==> config.mk <==
export PLATFORM = ihp-sg13g2
export DESIGN_NAME = voice_phase_sweeper
export DESIGN_NICKNAME = d
export VERILOG_FILES = /design/src/rtl/voice_pkg.sv /design/src/rtl/voice_phase_update.sv /design/src/rtl/voice_phase_sweeper.sv
export SDC_FILE = /design/constraint.sdc
export NUM_CORES = 1
export LEC_CHECK = 0
export BUFFER_PORTS_ARGS = -buffer_cell sg13g2_buf_1
export CORE_MARGIN = 20
export CORE_UTILIZATION = 54
export CTS_CLUSTER_SIZE = 4
export DETAILED_ROUTE_END_ITERATION = 10
export GPL_ROUTABILITY_DRIVEN = 0
export PLACE_DENSITY = 0.89
export SYNTH_ARGS = -nofsm -noshare
export SYNTH_HDL_FRONTEND = slang
export SYNTH_SLANG_ARGS = --single-unit
==> constraint.sdc <==
create_clock -name clk -period 2.6 [get_ports clk]
set_input_delay 0.13 -clock clk [delete_from_list [all_inputs] [get_ports clk]]
set_output_delay 0.13 -clock clk [all_outputs]
set_load 0.005 [all_outputs]
==> src/rtl/voice_pkg.sv <==
// rtl/voice_pkg.sv - shared widths, voice word layout and FSM encoding for the voice phase sweeper
package voice_pkg;

    localparam int NUM_VOICES = 16;
    localparam int VOICE_W    = 4;
    localparam int PHASE_W    = 24;
    localparam int INC_W      = 20;
    localparam int RAM_W      = 1 + INC_W + PHASE_W;

    // Voice word is {active, inc, phase}, MSB first
    localparam int PHASE_LSB  = 0;
    localparam int INC_LSB    = PHASE_W;
    localparam int ACT_BIT    = INC_W + PHASE_W;

    typedef enum logic [1:0] {
        ST_CLEAR = 2'd0,
        ST_IDLE  = 2'd1,
        ST_SWEEP = 2'd2
    } state_e;

endpackage

==> src/rtl/voice_phase_update.sv <==
// rtl/voice_phase_update.sv - combinational per-voice phase advance on one RAM word
module voice_phase_update
    import voice_pkg::*;
(
    input  logic [RAM_W-1:0]   word_i,
    output logic [RAM_W-1:0]   word_o,
    output logic               gate_o,
    output logic [PHASE_W-1:0] phase_o
);

    logic [INC_W-1:0]   inc;
    logic [PHASE_W-1:0] next_phase;

    // Split the word, advance the phase of gated voices (zero-extended add, carry dropped), repack
    always_comb begin
        gate_o     = word_i[ACT_BIT];
        inc        = word_i[INC_LSB +: INC_W];
        phase_o    = word_i[PHASE_LSB +: PHASE_W];
        next_phase = gate_o ? (phase_o + {{(PHASE_W - INC_W){1'b0}}, inc}) : phase_o;
        word_o     = {gate_o, inc, next_phase};
    end

endmodule

==> src/rtl/voice_phase_sweeper.sv <==
// rtl/voice_phase_sweeper.sv - per-sample voice state sweep over the voice RAM with MIDI command writes
module voice_phase_sweeper
    import voice_pkg::*;
(
    input  logic               clk,
    input  logic               rst_n,
    input  logic               sample_tick,
    input  logic               cmd_valid,
    output logic               cmd_ready,
    input  logic [VOICE_W-1:0] cmd_voice,
    input  logic               cmd_gate,
    input  logic [INC_W-1:0]   cmd_inc,
    output logic [VOICE_W-1:0] ram_addr_a,
    output logic [RAM_W-1:0]   ram_din_a,
    output logic               ram_wr_a,
    output logic [VOICE_W-1:0] ram_addr_b,
    input  logic [RAM_W-1:0]   ram_qb,
    output logic               ph_valid,
    output logic [VOICE_W-1:0] ph_voice,
    output logic               ph_active,
    output logic [PHASE_W-1:0] ph_value,
    output logic               sweep_done,
    output logic               overrun
);

    localparam int             CNT_W      = VOICE_W + 1;
    localparam logic [CNT_W-1:0] SWEEP_LAST = CNT_W'(NUM_VOICES);
    localparam logic [CNT_W-1:0] CLEAR_LAST = CNT_W'(NUM_VOICES - 1);
    localparam logic [CNT_W-1:0] CNT_ONE    = CNT_W'(1);

    state_e             state_q, state_d;
    logic [CNT_W-1:0]   cnt_q, cnt_d;
    logic [CNT_W-1:0]   cnt_prev;
    logic               overrun_q, overrun_d;
    logic               ph_valid_q, ph_valid_d;
    logic [VOICE_W-1:0] ph_voice_q, ph_voice_d;
    logic               ph_active_q, ph_active_d;
    logic [PHASE_W-1:0] ph_value_q, ph_value_d;
    logic               sweep_done_q, sweep_done_d;
    logic               wr_en;

    logic [RAM_W-1:0]   upd_word;
    logic               upd_gate;
    logic [PHASE_W-1:0] upd_phase;

    voice_phase_update u_update (
        .word_i  (ram_qb),
        .word_o  (upd_word),
        .gate_o  (upd_gate),
        .phase_o (upd_phase)
    );

    assign cnt_prev = cnt_q - CNT_ONE;

    // Next-state, counter and RAM port control; sweep cycle j reads voice j and writes back voice j-1
    always_comb begin
        state_d      = state_q;
        cnt_d        = cnt_q;
        overrun_d    = overrun_q;
        ph_valid_d   = 1'b0;
        ph_voice_d   = '0;
        ph_active_d  = 1'b0;
        ph_value_d   = '0;
        sweep_done_d = 1'b0;
        wr_en        = 1'b0;
        ram_addr_a   = '0;
        ram_din_a    = '0;
        ram_addr_b   = '0;
        cmd_ready    = 1'b0;

        case (state_q)
            ST_CLEAR: begin
                wr_en      = 1'b1;
                ram_addr_a = cnt_q[VOICE_W-1:0];
                if (cnt_q == CLEAR_LAST) begin
                    state_d = ST_IDLE;
                    cnt_d   = '0;
                end else begin
                    cnt_d = cnt_q + CNT_ONE;
                end
            end
            ST_IDLE: begin
                cmd_ready = ~sample_tick;
                if (sample_tick) begin
                    state_d = ST_SWEEP;
                    cnt_d   = '0;
                end else if (cmd_valid) begin
                    wr_en      = 1'b1;
                    ram_addr_a = cmd_voice;
                    ram_din_a  = {cmd_gate, cmd_inc, {PHASE_W{1'b0}}};
                end
            end
            ST_SWEEP: begin
                if (sample_tick) begin
                    overrun_d = 1'b1;
                end
                if (cnt_q < SWEEP_LAST) begin
                    ram_addr_b = cnt_q[VOICE_W-1:0];
                end
                if (cnt_q != '0) begin
                    wr_en       = 1'b1;
                    ram_addr_a  = cnt_prev[VOICE_W-1:0];
                    ram_din_a   = upd_word;
                    ph_valid_d  = 1'b1;
                    ph_voice_d  = cnt_prev[VOICE_W-1:0];
                    ph_active_d = upd_gate;
                    ph_value_d  = upd_phase;
                end
                if (cnt_q == SWEEP_LAST) begin
                    sweep_done_d = 1'b1;
                    state_d      = ST_IDLE;
                    cnt_d        = '0;
                end else begin
                    cnt_d = cnt_q + CNT_ONE;
                end
            end
            default: begin
                state_d = ST_CLEAR;
                cnt_d   = '0;
            end
        endcase
    end

    // State, counter and registered phase stream; reset restarts the clear pass
    always_ff @(posedge clk or negedge rst_n) begin
        if (!rst_n) begin
            state_q      <= ST_CLEAR;
            cnt_q        <= '0;
            overrun_q    <= 1'b0;
            ph_valid_q   <= 1'b0;
            ph_voice_q   <= '0;
            ph_active_q  <= 1'b0;
            ph_value_q   <= '0;
            sweep_done_q <= 1'b0;
        end else begin
            state_q      <= state_d;
            cnt_q        <= cnt_d;
            overrun_q    <= overrun_d;
            ph_valid_q   <= ph_valid_d;
            ph_voice_q   <= ph_voice_d;
            ph_active_q  <= ph_active_d;
            ph_value_q   <= ph_value_d;
            sweep_done_q <= sweep_done_d;
        end
    end

    // The reset state is CLEAR, which writes; mask the strobe so it drops the moment reset asserts
    assign ram_wr_a   = wr_en & rst_n;
    assign ph_valid   = ph_valid_q;
    assign ph_voice   = ph_voice_q;
    assign ph_active  = ph_active_q;
    assign ph_value   = ph_value_q;
    assign sweep_done = sweep_done_q;
    assign overrun    = overrun_q;

endmodule

Word level (Yosys, flattened, before mapping)

Cells that the tools add are included.

Reduce and logical (&&, ||, !) cells: 4
Eq/ne operators: 7
Bitwise logic cells: 2
$add $sub $neg: 3
Multiplexer cells: 32
Magnitude comparators: 1

Operators by type and width:

| kind                                                                   | count |
|---|---|
| 45-bit 2-to-1 mux                                                      | 3 |
| 45-bit one-hot mux with 2 select lines                                 | 1 |
| 24-bit 2-to-1 mux                                                      | 3 |
| 24-bit by 20-bit adder with 24-bit output                              | 1 |
| 4-bit 2-to-1 mux                                                       | 6 |
| 5-bit 2-to-1 mux                                                       | 3 |
| 5-bit one-hot mux with 3 select lines                                  | 1 |
| 4-bit one-hot mux with 3 select lines                                  | 1 |
| 1-bit 2-to-1 mux                                                       | 9 |
| 2-bit 2-to-1 mux                                                       | 3 |
| 2-bit != test (second input constant)                                  | 3 |
| 2-bit one-hot mux with 3 select lines                                  | 1 |
| 5-bit by 1-bit adder with 5-bit output (second input constant)         | 1 |
| 5-bit by 4-bit equality test with 1-bit output (second input constant) | 1 |
| 5-bit equality test (second input constant)                            | 1 |
| 5-bit less-than comparator (second input constant)                     | 1 |
| 5-bit nonzero test                                                     | 1 |
| 4-bit by 1-bit subtractor with 4-bit output (second input constant)    | 1 |
| 1-bit one-hot mux with 3 select lines                                  | 1 |
| 3-bit AND reduction                                                    | 1 |
| 2-bit by 1-bit equality test with 1-bit output (second input constant) | 1 |
| 2-bit equality test (second input constant)                            | 1 |
| 2-bit zero test                                                        | 1 |
| 2-bit AND reduction                                                    | 1 |
| other kinds (2)                                                        | 2 |

Register bits: 39
Output and inout port bits: 87
Logic and storage cells: 57

Longest topological paths before layout

Gate-level depths: netlist of run 1.

Depth after elaboration: 4
Mapped depth: 12
Mapped depth without buffers: 10

Hierarchy

Synthesis of run 1 repeated with hierarchy kept, for this count alone.

Cell total of the unflattened synthesis: 483
Area total of the unflattened synthesis: 6097.2 um2

By module, submodules not included:

| module              | times used | cells an instance | area each (um2) | sequential area each (um2) |
|---|---|---|---|---|
| voice_phase_sweeper | 1          | 226               | 3600.7          | 1910.6 |
| voice_phase_update  | 1          | 257               | 2496.5          | 0.0 |

Worst setup path before layout of run 1

OpenSTA, ideal clock, no wires.

Kind: input port to output port
Start point: input ram_qb[2]
End point: output ram_din_a[23]
Path slack: 873 ps
Buffers on the path: 1
Stages: 11
Arrival time: 1597 ps
Path through: buf_8 a21oi_2 a22oi_1 a221oi_1 o21ai_1 o21ai_1 nand3_1 a21o_1 a221oi_1 nor4_1 mux2_1

Longest elaborated chain between the ends: 4

RTL lines:

| item                                      | RTL line                   | text |
|---|---|---|
| from (decl)                               | voice_phase_sweeper.sv:17  | `input logic [RAM_W-1:0] ram_qb,` |
| 24-bit by 20-bit adder with 24-bit output | voice_phase_update.sv:19   | `next_phase = gate_o ? (phase_o + {{(PHASE_W - INC_W){1'b0}}, inc}) : phase_o;` |
| 24-bit 2-to-1 mux                         | voice_phase_update.sv:19   |  |
| 45-bit 2-to-1 mux                         | voice_phase_sweeper.sv:100 | `if (cnt_q != '0) begin` |
| 45-bit one-hot mux with 2 select lines    | voice_phase_sweeper.sv:71  | `case (state_q)` |
| to (decl)                                 | voice_phase_sweeper.sv:14  | `output logic [RAM_W-1:0] ram_din_a,` |

No other way between the ends.

Final worst setup path of run 1

Start point: input ram_qb[0]
End point: output ram_din_a[23]

The elaborated chain is that of the path after synthesis.

==> results of run 1 <==
-- state kept, by name, summed over array words and instances, names as in the netlist --
register,flops
cnt_q,5
overrun,1
ph_active,1
ph_valid,1
ph_value,24
ph_voice,4
state_q,2
sweep_done,1
-- placed cells by master, fill, tap and decap left out, types with 17 or more instances in the layout --
cell type,instances
a21oi_1,18
o21ai_1,30
a22oi_1,31
buf_1,192
inv_1,39
xnor2_1,19
and2_1,29
nand2_1,42
nand3_1,17
dfrbpq_1,39
nor2_1,55
-- report_power, final --
group          switching (uW)  total, uW  internal, uW
sequential               45.1       1090          1040
clock                     133        261           128
combinational             580        998           418
total                     758       2350          1590
-- layer usage --
layer / up-vias / track usage [%] / part of all wire, %
Metal5: - / 0 / 0
Metal4: 0 / 0.02332 / 4.9
Metal3: 135 / 13.95 / 41
Metal2: 1596 / 28.10 / 55
Metal1: 1843 / - / -
-- cell families (layout without fill, tap and decap cells) --
family	count (synthesis)	count (layout)
and+or+nand+nor	203	203
AOI/OAI and AO/OA	89	89
buffers and inverters	77	240
DFF	39	39
xor gates and xnor gates	29	29
muxes	9	9
-- area by class of cell --
type	count	area (sq um)
Inverter	38	206.8
Multi-Input combinational cell	330	3253
Clock buffer	9	130.6
Clock inverter	1	5.443
Timing Repair Buffer	192	1393
Sequential cell	39	1911
Fill cell	536	3148
-- stage by stage --
stage | worst slack, ns | util [%] | area (sq um)
finish | 0.3311 | 68.67 | 6900
global route | 0.1175 | 68.67 | 6900
CTS | 0.3514 | 68.67 | 6900
detailed placement | 0.3623 | 67.32 | 6764
global placement | 0.4702 | 67.32 | 6764
floorplan | 0.8731 | - | 5670
-- worst max-delay path by stage --
stage / to / slack [ns]
after global routing: ram_din_a[23] / 0.12
after CTS: ram_din_a[23] / 0.35
after floorplan: ram_din_a[23] / 0.87
after global placement: ram_din_a[23] / 0.47
final: ram_din_a[23] / 0.33
after detailed placement: ram_din_a[23] / 0.36
-- worst max-delay path: stages --
cell and delay, ns:
buf_1 0.11, a21oi_2 0.11, a22oi_1 0.11, a221oi_1 0.29, o21ai_1 0.18, o21ai_1 0.19
nand3_1 0.18, a21o_1 0.18, a221oi_1 0.28, nor4_1 0.13, mux2_1 0.16, buf_1 0.09
==> impl_metrics.yaml, run 1 <==
clocking:
  holdBufCountCts: 0
  ctsResizeCount: 0
  h-tree-depth: 3
  cts_inserted_buffers: 9
  clock_sinks: 39
  path_clk_slew_ns: 0.04
  worstSkewPairLatency_ns: 0.22
  postCtsSetupBuffers: 0
  cts_tree: "built"
  clock_path_buffers: 2
  root_buffer: "buf_4"
worst_setup_path:
  required_ns: 2.47
  startpoint: "ram_qb[0]"
  r2r_end: "ph_value[9]"
  worst_setup_path_start_kind: "input pin"
  r2r-start: "cnt_q[2]"
  crit_path_max_fanout: 5
  arrival_ns: 2.14
  crit_type: "input pin to primary output"
  rrSetupSlack_ns: 1.19
  critPathCaptureType: "primary output"
  r2r_cells: 7
grt:
  grt_usage_pct: 10.08
  antenna_found_initial: 0
  grt_pass1_wl_mm: 22.98
  overflow: 0
  grt_max_degree: 9
  grt_pass1_vias: 3360
routing:
  drt_iter0_markers: 216
  vias_per_cell: 5.869
  ant_nets: 0
  drtPass1Iterations: 5
  route.metal3.wl_mm: 6.167
  wl_metal2_mm: 8.289
  drcViolationCount: 0
  vias: 3574
  finalWirelength_mm: 15.20
  metal4_length_um: 740
  routedWlPerCell_um: 24.95
synthesis:
  synth_mux_area_share_pct: 2.881
  syn_avg_cell_area_sq_um: 12.71
  synth_top_cell_by_area: "dfrbpq_1"
  synth-simple-area-share_pct: 31.01
  syn_area_sq_um: 5670
  synthTopCellsByCount: "55 x nor2_1, 42 x nand2_1, 39 x dfrbpq_1"
  synth_comb_area_leader: "simple AND/OR/NAND/NOR gates"
  synthXorXnorAreaFrac_pct: 7.426
  syn_inst: 446
  yosysMostFrequentCell: "nor2_1"
  syn-num-nets: 520
  synth-seq-cells: 39
  synth_cell_types: 29
  synth_warnings: 1
  synth_compound_area_share_pct: 16.05
  ys.flop_type: "dfrbpq_1"
  synthTopCellsByArea: "dfrbpq_1 34%, nor2_1 7.0%, a22oi_1 5.9%"
  synth_top_cell_area_share_pct: 33.70
  yosysSeqAreaShare_pct: 33.70
pwr:
  irDropWorstVdd_uv: 3246
  p_leak_uw: 0.2259
  p_total_uw: 2347
  pwr_density_cell_nw_per_um2: 340.1
placed_design:
  hpwl_mm: 12.93
  placement.io_buffers: 160
  placed_cells: 599
timing:
  rsz0062_at_grt: "no"
  fmax_mhz: 440.7
  finalHoldViolCount: 0
  worst_slew_pin_slew_ns: 0.3066
  finalSetupViolations: 0
  period_needed_ns: 2.269
  drv_fanout: 0
  worst_clock_skew_ns: 0.004157
  slew_viol_final: 0
  period_share_pct: 87.26
  maxSlewHeadroom_pct: 87.77
  setup_tns_ns: 0
  hold_ws_ns: 0.08942
floorplanning:
  chipHeight_um: 142.5
  io_pins: 161
  dieWidth_um: 142.5
  tapCellCount: 0
  dieArea_sq_um: 20300
  row_count: 26
  coreArea_sq_um: 10050
  start_util_pct: 56.43
finish:
  diodes: 0
  instances_no_fill: 609
  drive_gt1_share_pct: 2.299
  nets: 684
  area_growth_pct: 21.70
status:
  status: "finished, final reports clean"
worst_hold_path:
  holdPathEnd: "ph_value[21]"
  hp-class: "input pin to register"
  whs_path_depth: 2
  hold_start: "ram_qb[21]"
job:
  max_cap_violations: 0
(Power assumes the default switching activity.)
==> run 2: changes to the inputs <==
--- a/config.mk
+++ b/config.mk
@@ -7,11 +7,11 @@
 export LEC_CHECK = 0
 export BUFFER_PORTS_ARGS = -buffer_cell sg13g2_buf_1
 export CORE_MARGIN = 20
-export CORE_UTILIZATION = 54
+export CORE_UTILIZATION = 45
 export CTS_CLUSTER_SIZE = 4
 export DETAILED_ROUTE_END_ITERATION = 10
 export GPL_ROUTABILITY_DRIVEN = 0
-export PLACE_DENSITY = 0.89
+export PLACE_DENSITY = 0.76
 export SYNTH_ARGS = -nofsm -noshare
 export SYNTH_HDL_FRONTEND = slang
 export SYNTH_SLANG_ARGS = --single-unit
==> run 2 against run 1 <==
  * Clock-buffer cell count stayed put
  * First-iteration DRC count is 22% higher
  * Clock skew is 0.0083 ns higher
  * Register-to-register slack worse by 0.03 ns
  * Sequential share of layout area is 0.051 points higher
  * Global-route usage is 1.4 points lower
  * Critical path type unchanged
  * Critical endpoint unchanged
  * Largest cell class unchanged
==> impl_metrics.yaml, run 2 (synthesis results as in run 1) <==
status:
  status: "finished, final reports clean"
floorplanning:
  dieArea_sq_um: 23180
  start_util_pct: 47.90
  dieWidth_um: 152.3
  coreArea_sq_um: 11840
  tapCellCount: 0
  row_count: 28
  chipHeight_um: 152.3
  io_pins: 161
clocking:
  cts_inserted_buffers: 9
  root_buffer: "buf_4"
  h-tree-depth: 3
  cts_tree: "built"
  clock_sinks: 39
  ctsResizeCount: 0
  clock_path_buffers: 2
  postCtsSetupBuffers: 0
  path_clk_slew_ns: 0.04
  holdBufCountCts: 0
  worstSkewPairLatency_ns: 0.23
routing:
  ant_nets: 0
  routedWlPerCell_um: 24.98
  drt_iter0_markers: 264
  wl_metal2_mm: 8.163
  vias_per_cell: 5.857
  drcViolationCount: 0
  drtPass1Iterations: 4
  finalWirelength_mm: 15.16
  metal4_length_um: 378
  route.metal3.wl_mm: 6.623
  vias: 3555
finish:
  diodes: 0
  area_growth_pct: 21.47
  final_common_cell: "buf_1"
  nets: 682
  largest_register_ff_count: 24
  layout_common_cells: "189 x buf_1, 55 x nor2_1, 42 x nand2_1"
  drive_gt1_share_pct: 2.471
placed_design:
  placement.io_buffers: 160
  place_ws_ns: 0.3354
  hpwl_mm: 12.95
worst_setup_path:
  crit_path_max_fanout: 5
  crit_type: "input pin to primary output"
  r2r-start: "cnt_q[2]"
  rrSetupSlack_ns: 1.16
  required_ns: 2.47
  critPathCaptureType: "primary output"
  arrival_ns: 2.16
  worst_setup_path_start_kind: "input pin"
  r2r_cells: 7
  r2r_end: "ph_value[16]"
grt:
  overflow: 0
  grt_pass1_wl_mm: 23.08
  grt_max_degree: 9
  antenna_found_initial: 0
  grt_usage_pct: 8.690
  grt_pass1_vias: 3515
timing:
  worst_slew_pin_slew_ns: 0.3101
  setup_tns_ns: 0
  drv_fanout: 0
  finalSetupViolations: 0
  maxSlewHeadroom_pct: 87.63
  worst_clock_skew_ns: 0.01245
  period_needed_ns: 2.287
  period_share_pct: 87.95
  finalHoldViolCount: 0
  fmax_mhz: 437.3
  rsz0062_at_grt: "no"
  slew_viol_final: 0
  worst_slack_ns: 0.3132
pwr:
  p_leak_uw: 0.3314
  pwr_density_cell_nw_per_um2: 340.5
  irDropWorstVdd_uv: 3360
worst_hold_path:
  whs_path_depth: 2
  holdPathEnd: "ph_value[23]"
  hp-class: "input pin to register"
  hold_start: "ram_qb[23]"
job:
  max_cap_violations: 0
-- run 2: cell types whose count changed in the layout (fill, tap and decap cells not counted) --
cell and delta:
buf_1 -3, buf_2 +1
-- run 2: how the worst max path moves through the flow --
stage	startpoint	endpoint	slack (ns)	cells after the start
4_1_cts	ram_qb[24]	ram_din_a[23]	0.33	12
2_1_floorplan	ram_qb[2]	ram_din_a[23]	0.87	11
5_1_grt	ram_qb[24]	ram_din_a[23]	0.12	12
3_3_place_gp	ram_qb[24]	ram_din_a[23]	0.44	12
6_report	ram_qb[24]	ram_din_a[23]	0.31	12
3_5_place_dp	ram_qb[24]	ram_din_a[23]	0.34	12
-- run 2: per-stage QoR --
step	cells	cell area (sq um)	hold WS (ns)	utilization (%)	total power [uW]
6_report	607	6887	0.07788	58.19	2345
5_1_grt	607	6887	0.05476	58.19	2502
4_1_cts	607	6887	0.07015	58.19	2366
3_5_place_dp	597	6751	0.2732	57.04	2099
3_3_place_gp	597	6751	0.2702	57.04	2075
2_1_floorplan	446	5670	0.2165	-	1669
-- run 2: where the power goes --
part           switching, uW  total (uW)  internal (uW)
registers               43.5        1090           1040
clock network            138         266            128
logic                    576         993            417
total                    758        2350           1590
-- run 2: layout make-up --
cell class | count | area, sq um
fillers | 709 | 4950
multi-input cells | 330 | 3253
flip-flops and latches | 39 | 1911
repair buffers | 190 | 1381
inverters | 38 | 206.8
clock buffers | 9 | 130.6
clock inverters | 1 | 5.443
-- run 2: worst max-delay path, stage by stage --
cell      delay (ns)
buf_1           0.11
a21oi_2         0.11
a22oi_1         0.11
a221oi_1        0.29
o21ai_1         0.19
o21ai_1         0.21
nand3_1         0.17
a21o_1          0.19
a221oi_1        0.27
nor4_1          0.14
mux2_1          0.16
buf_1           0.08
-- run 2: layer usage --
| metal | vias to the layer above | share of wire, % | GRT usage (%) |
|---|---|---|---|
| Metal5 | - | 0 | 0 |
| Metal3 | 75 | 44 | 13.34 |
| Metal1 | 1841 | - | - |
| Metal2 | 1639 | 54 | 22.51 |
| Metal4 | 0 | 2.5 | 0 |
==> run 3: changes to the inputs <==
--- a/config.mk
+++ b/config.mk
@@ -11,6 +11,7 @@
 export CTS_CLUSTER_SIZE = 4
 export DETAILED_ROUTE_END_ITERATION = 10
 export GPL_ROUTABILITY_DRIVEN = 0
+export GPL_TIMING_DRIVEN = 0
 export PLACE_DENSITY = 0.76
 export SYNTH_ARGS = -nofsm -noshare
 export SYNTH_HDL_FRONTEND = slang
==> run 3 against run 2 <==
  * Largest cell class unchanged
  * Core utilization grew 1.1 points
  * Final area increased by 1.9%
  * Fmax shrank 5.3%
  * Clock power is essentially flat
  * Critical path type unchanged
  * Sequential power hardly changed
  * Die area stayed put
==> impl_metrics.yaml, run 3 (synthesis results as in run 1) <==
timing:
  worst_clock_skew_ns: 0.009278
  maxSlewHeadroom_pct: 86.31
  rsz0062_at_grt: "no"
  finalHoldViolCount: 0
  worst_slew_pin_slew_ns: 0.3433
  drv_fanout: 0
  slew_viol_final: 0
  setup_tns_ns: 0
  finalSetupViolations: 0
  period_share_pct: 92.86
  fmax_mhz: 414.2
  period_needed_ns: 2.414
  hold_ws_ns: 0.06771
worst_hold_path:
  hold_start: "ram_qb[2]"
  hp-class: "input pin to register"
  whs_path_depth: 2
  holdPathEnd: "ph_value[2]"
routing:
  vias_per_cell: 5.820
  vias: 3626
  finalWirelength_mm: 16.29
  ant_nets: 0
  drtPass1Iterations: 4
  drcViolationCount: 0
  drt_iter0_markers: 206
  routedWlPerCell_um: 26.15
grt:
  grt_pass1_wl_mm: 24.55
  grt_pass1_vias: 3465
  grt_max_degree: 9
  grt_usage_pct: 9.371
  overflow: 0
  antenna_found_initial: 0
clocking:
  postCtsSetupBuffers: 0
  h-tree-depth: 3
  cts_tree: "built"
  root_buffer: "buf_4"
  cts_inserted_buffers: 9
  worstSkewPairLatency_ns: 0.23
  clock_sinks: 39
  ctsResizeCount: 0
  path_clk_slew_ns: 0.04
  clock_path_buffers: 2
  holdBufCountCts: 0
worst_setup_path:
  path_delay_family: "compound AO/OA/AOI/OAI gates"
  r2r-start: "cnt_q[1]"
  r2r_cells: 12
  max_stage_delay_ns: 0.32
  path_buf_inv: 2
  worst_setup_path_start_kind: "input pin"
  critPathCaptureType: "primary output"
  cp_cell_sequence: "buf_1 > a21oi_2 > a22oi_1 > a221oi_1 > o21ai_1 > o21ai_1 > nand3_1 > a21o_1 > a221oi_1 > nor3_1 > mux2_1 > buf_1"
  crit_path_max_fanout: 5
  slowest_stage: "a221oi_1"
  rrSetupSlack_ns: 0.64
  crit_type: "input pin to primary output"
  arrival_ns: 2.28
  required_ns: 2.47
  r2r_end: "ph_value[3]"
floorplanning:
  start_util_pct: 47.90
  dieWidth_um: 152.3
  tapCellCount: 0
  chipHeight_um: 152.3
  io_pins: 161
  coreArea_sq_um: 11840
  dieArea_sq_um: 23180
  row_count: 28
finish:
  drive_gt1_share_pct: 2.408
  diodes: 0
  fill_cells: 709
  layout_common_cells: "205 x buf_1, 55 x nor2_1, 42 x nand2_1"
  nets: 698
  area_growth_pct: 23.78
  largest_register_ff_count: 24
  final_common_cell: "buf_1"
  finish.utilization_pct: 59.29
  finalInstanceArea_sq_um: 7018
pwr:
  pwr_density_cell_nw_per_um2: 343.2
  irDropWorstVdd_uv: 3364
  p_total_uw: 2409
  p_leak_uw: 0.3253
placed_design:
  placement.io_buffers: 142
  hpwl_mm: 13.90
  dpl_cell_area_sq_um: 6882
job:
  max_cap_violations: 0
status:
  status: "finished, final reports clean"
## run 3: changes by cell type in the layout (fill, tap and decap cells not counted)
cell / change
buf_1: +16
buf_2: -1
buf_8: +1
## run 3: per-stage QoR
step | std cells | setup WS (ns)
2_1_floorplan | 446 | 0.8731
3_3_place_gp | 588 | 0.3435
3_5_place_dp | 613 | 0.2397
4_1_cts | 623 | 0.2328
5_1_grt | 623 | 0.04577
6_report | 623 | 0.1857
## run 3: layer usage
layer | vias up | GRT usage, % | routed length [um] | share of wire (%)
Metal5 | - | 0 | 8 | 0.049
Metal4 | 4 | 0.03932 | 653 | 4.0
Metal3 | 125 | 14.20 | 6956 | 43
Metal2 | 1631 | 24.48 | 8675 | 53
Metal1 | 1866 | - | - | -
## run 3: worst max path at each step
stage	startpoint	to	slack [ns]	cells past startpoint
after floorplan	ram_qb[2]	ram_din_a[23]	0.87	11
after global placement	ram_qb[24]	ram_din_a[23]	0.34	12
after detailed placement	ram_qb[24]	ram_din_a[22]	0.24	12
after CTS	ram_qb[24]	ram_din_a[22]	0.23	12
after global routing	ram_qb[24]	ram_din_a[22]	0.05	12
final	ram_qb[24]	ram_din_a[22]	0.19	12
## run 3: where the power goes
| group | switching [uW] | internal (uW) |
|---|---|---|
| Combinational | 634 | 437 |
| Clock | 137 | 128 |
| Sequential | 29.1 | 1040 |
## run 3: worst reg2reg max path, delay by kind of cell, from the launching register on
kind	cells	stage delay [ns]
buffers and inverters	8	1.21
DFF	1	0.17
and+or+nand+nor	4	0.47
## run 3: layout make-up
class	count	area [sq um]	area share (%)
inverters	38	206.8	2.947
clock inverters	1	5.443	0.07756
repair buffers	167	1212	17.27
multi-input cells	330	3253	46.35
plain buffers	39	299.4	4.266
flip-flops and latches	39	1911	27.22
clock buffers	9	130.6	1.861
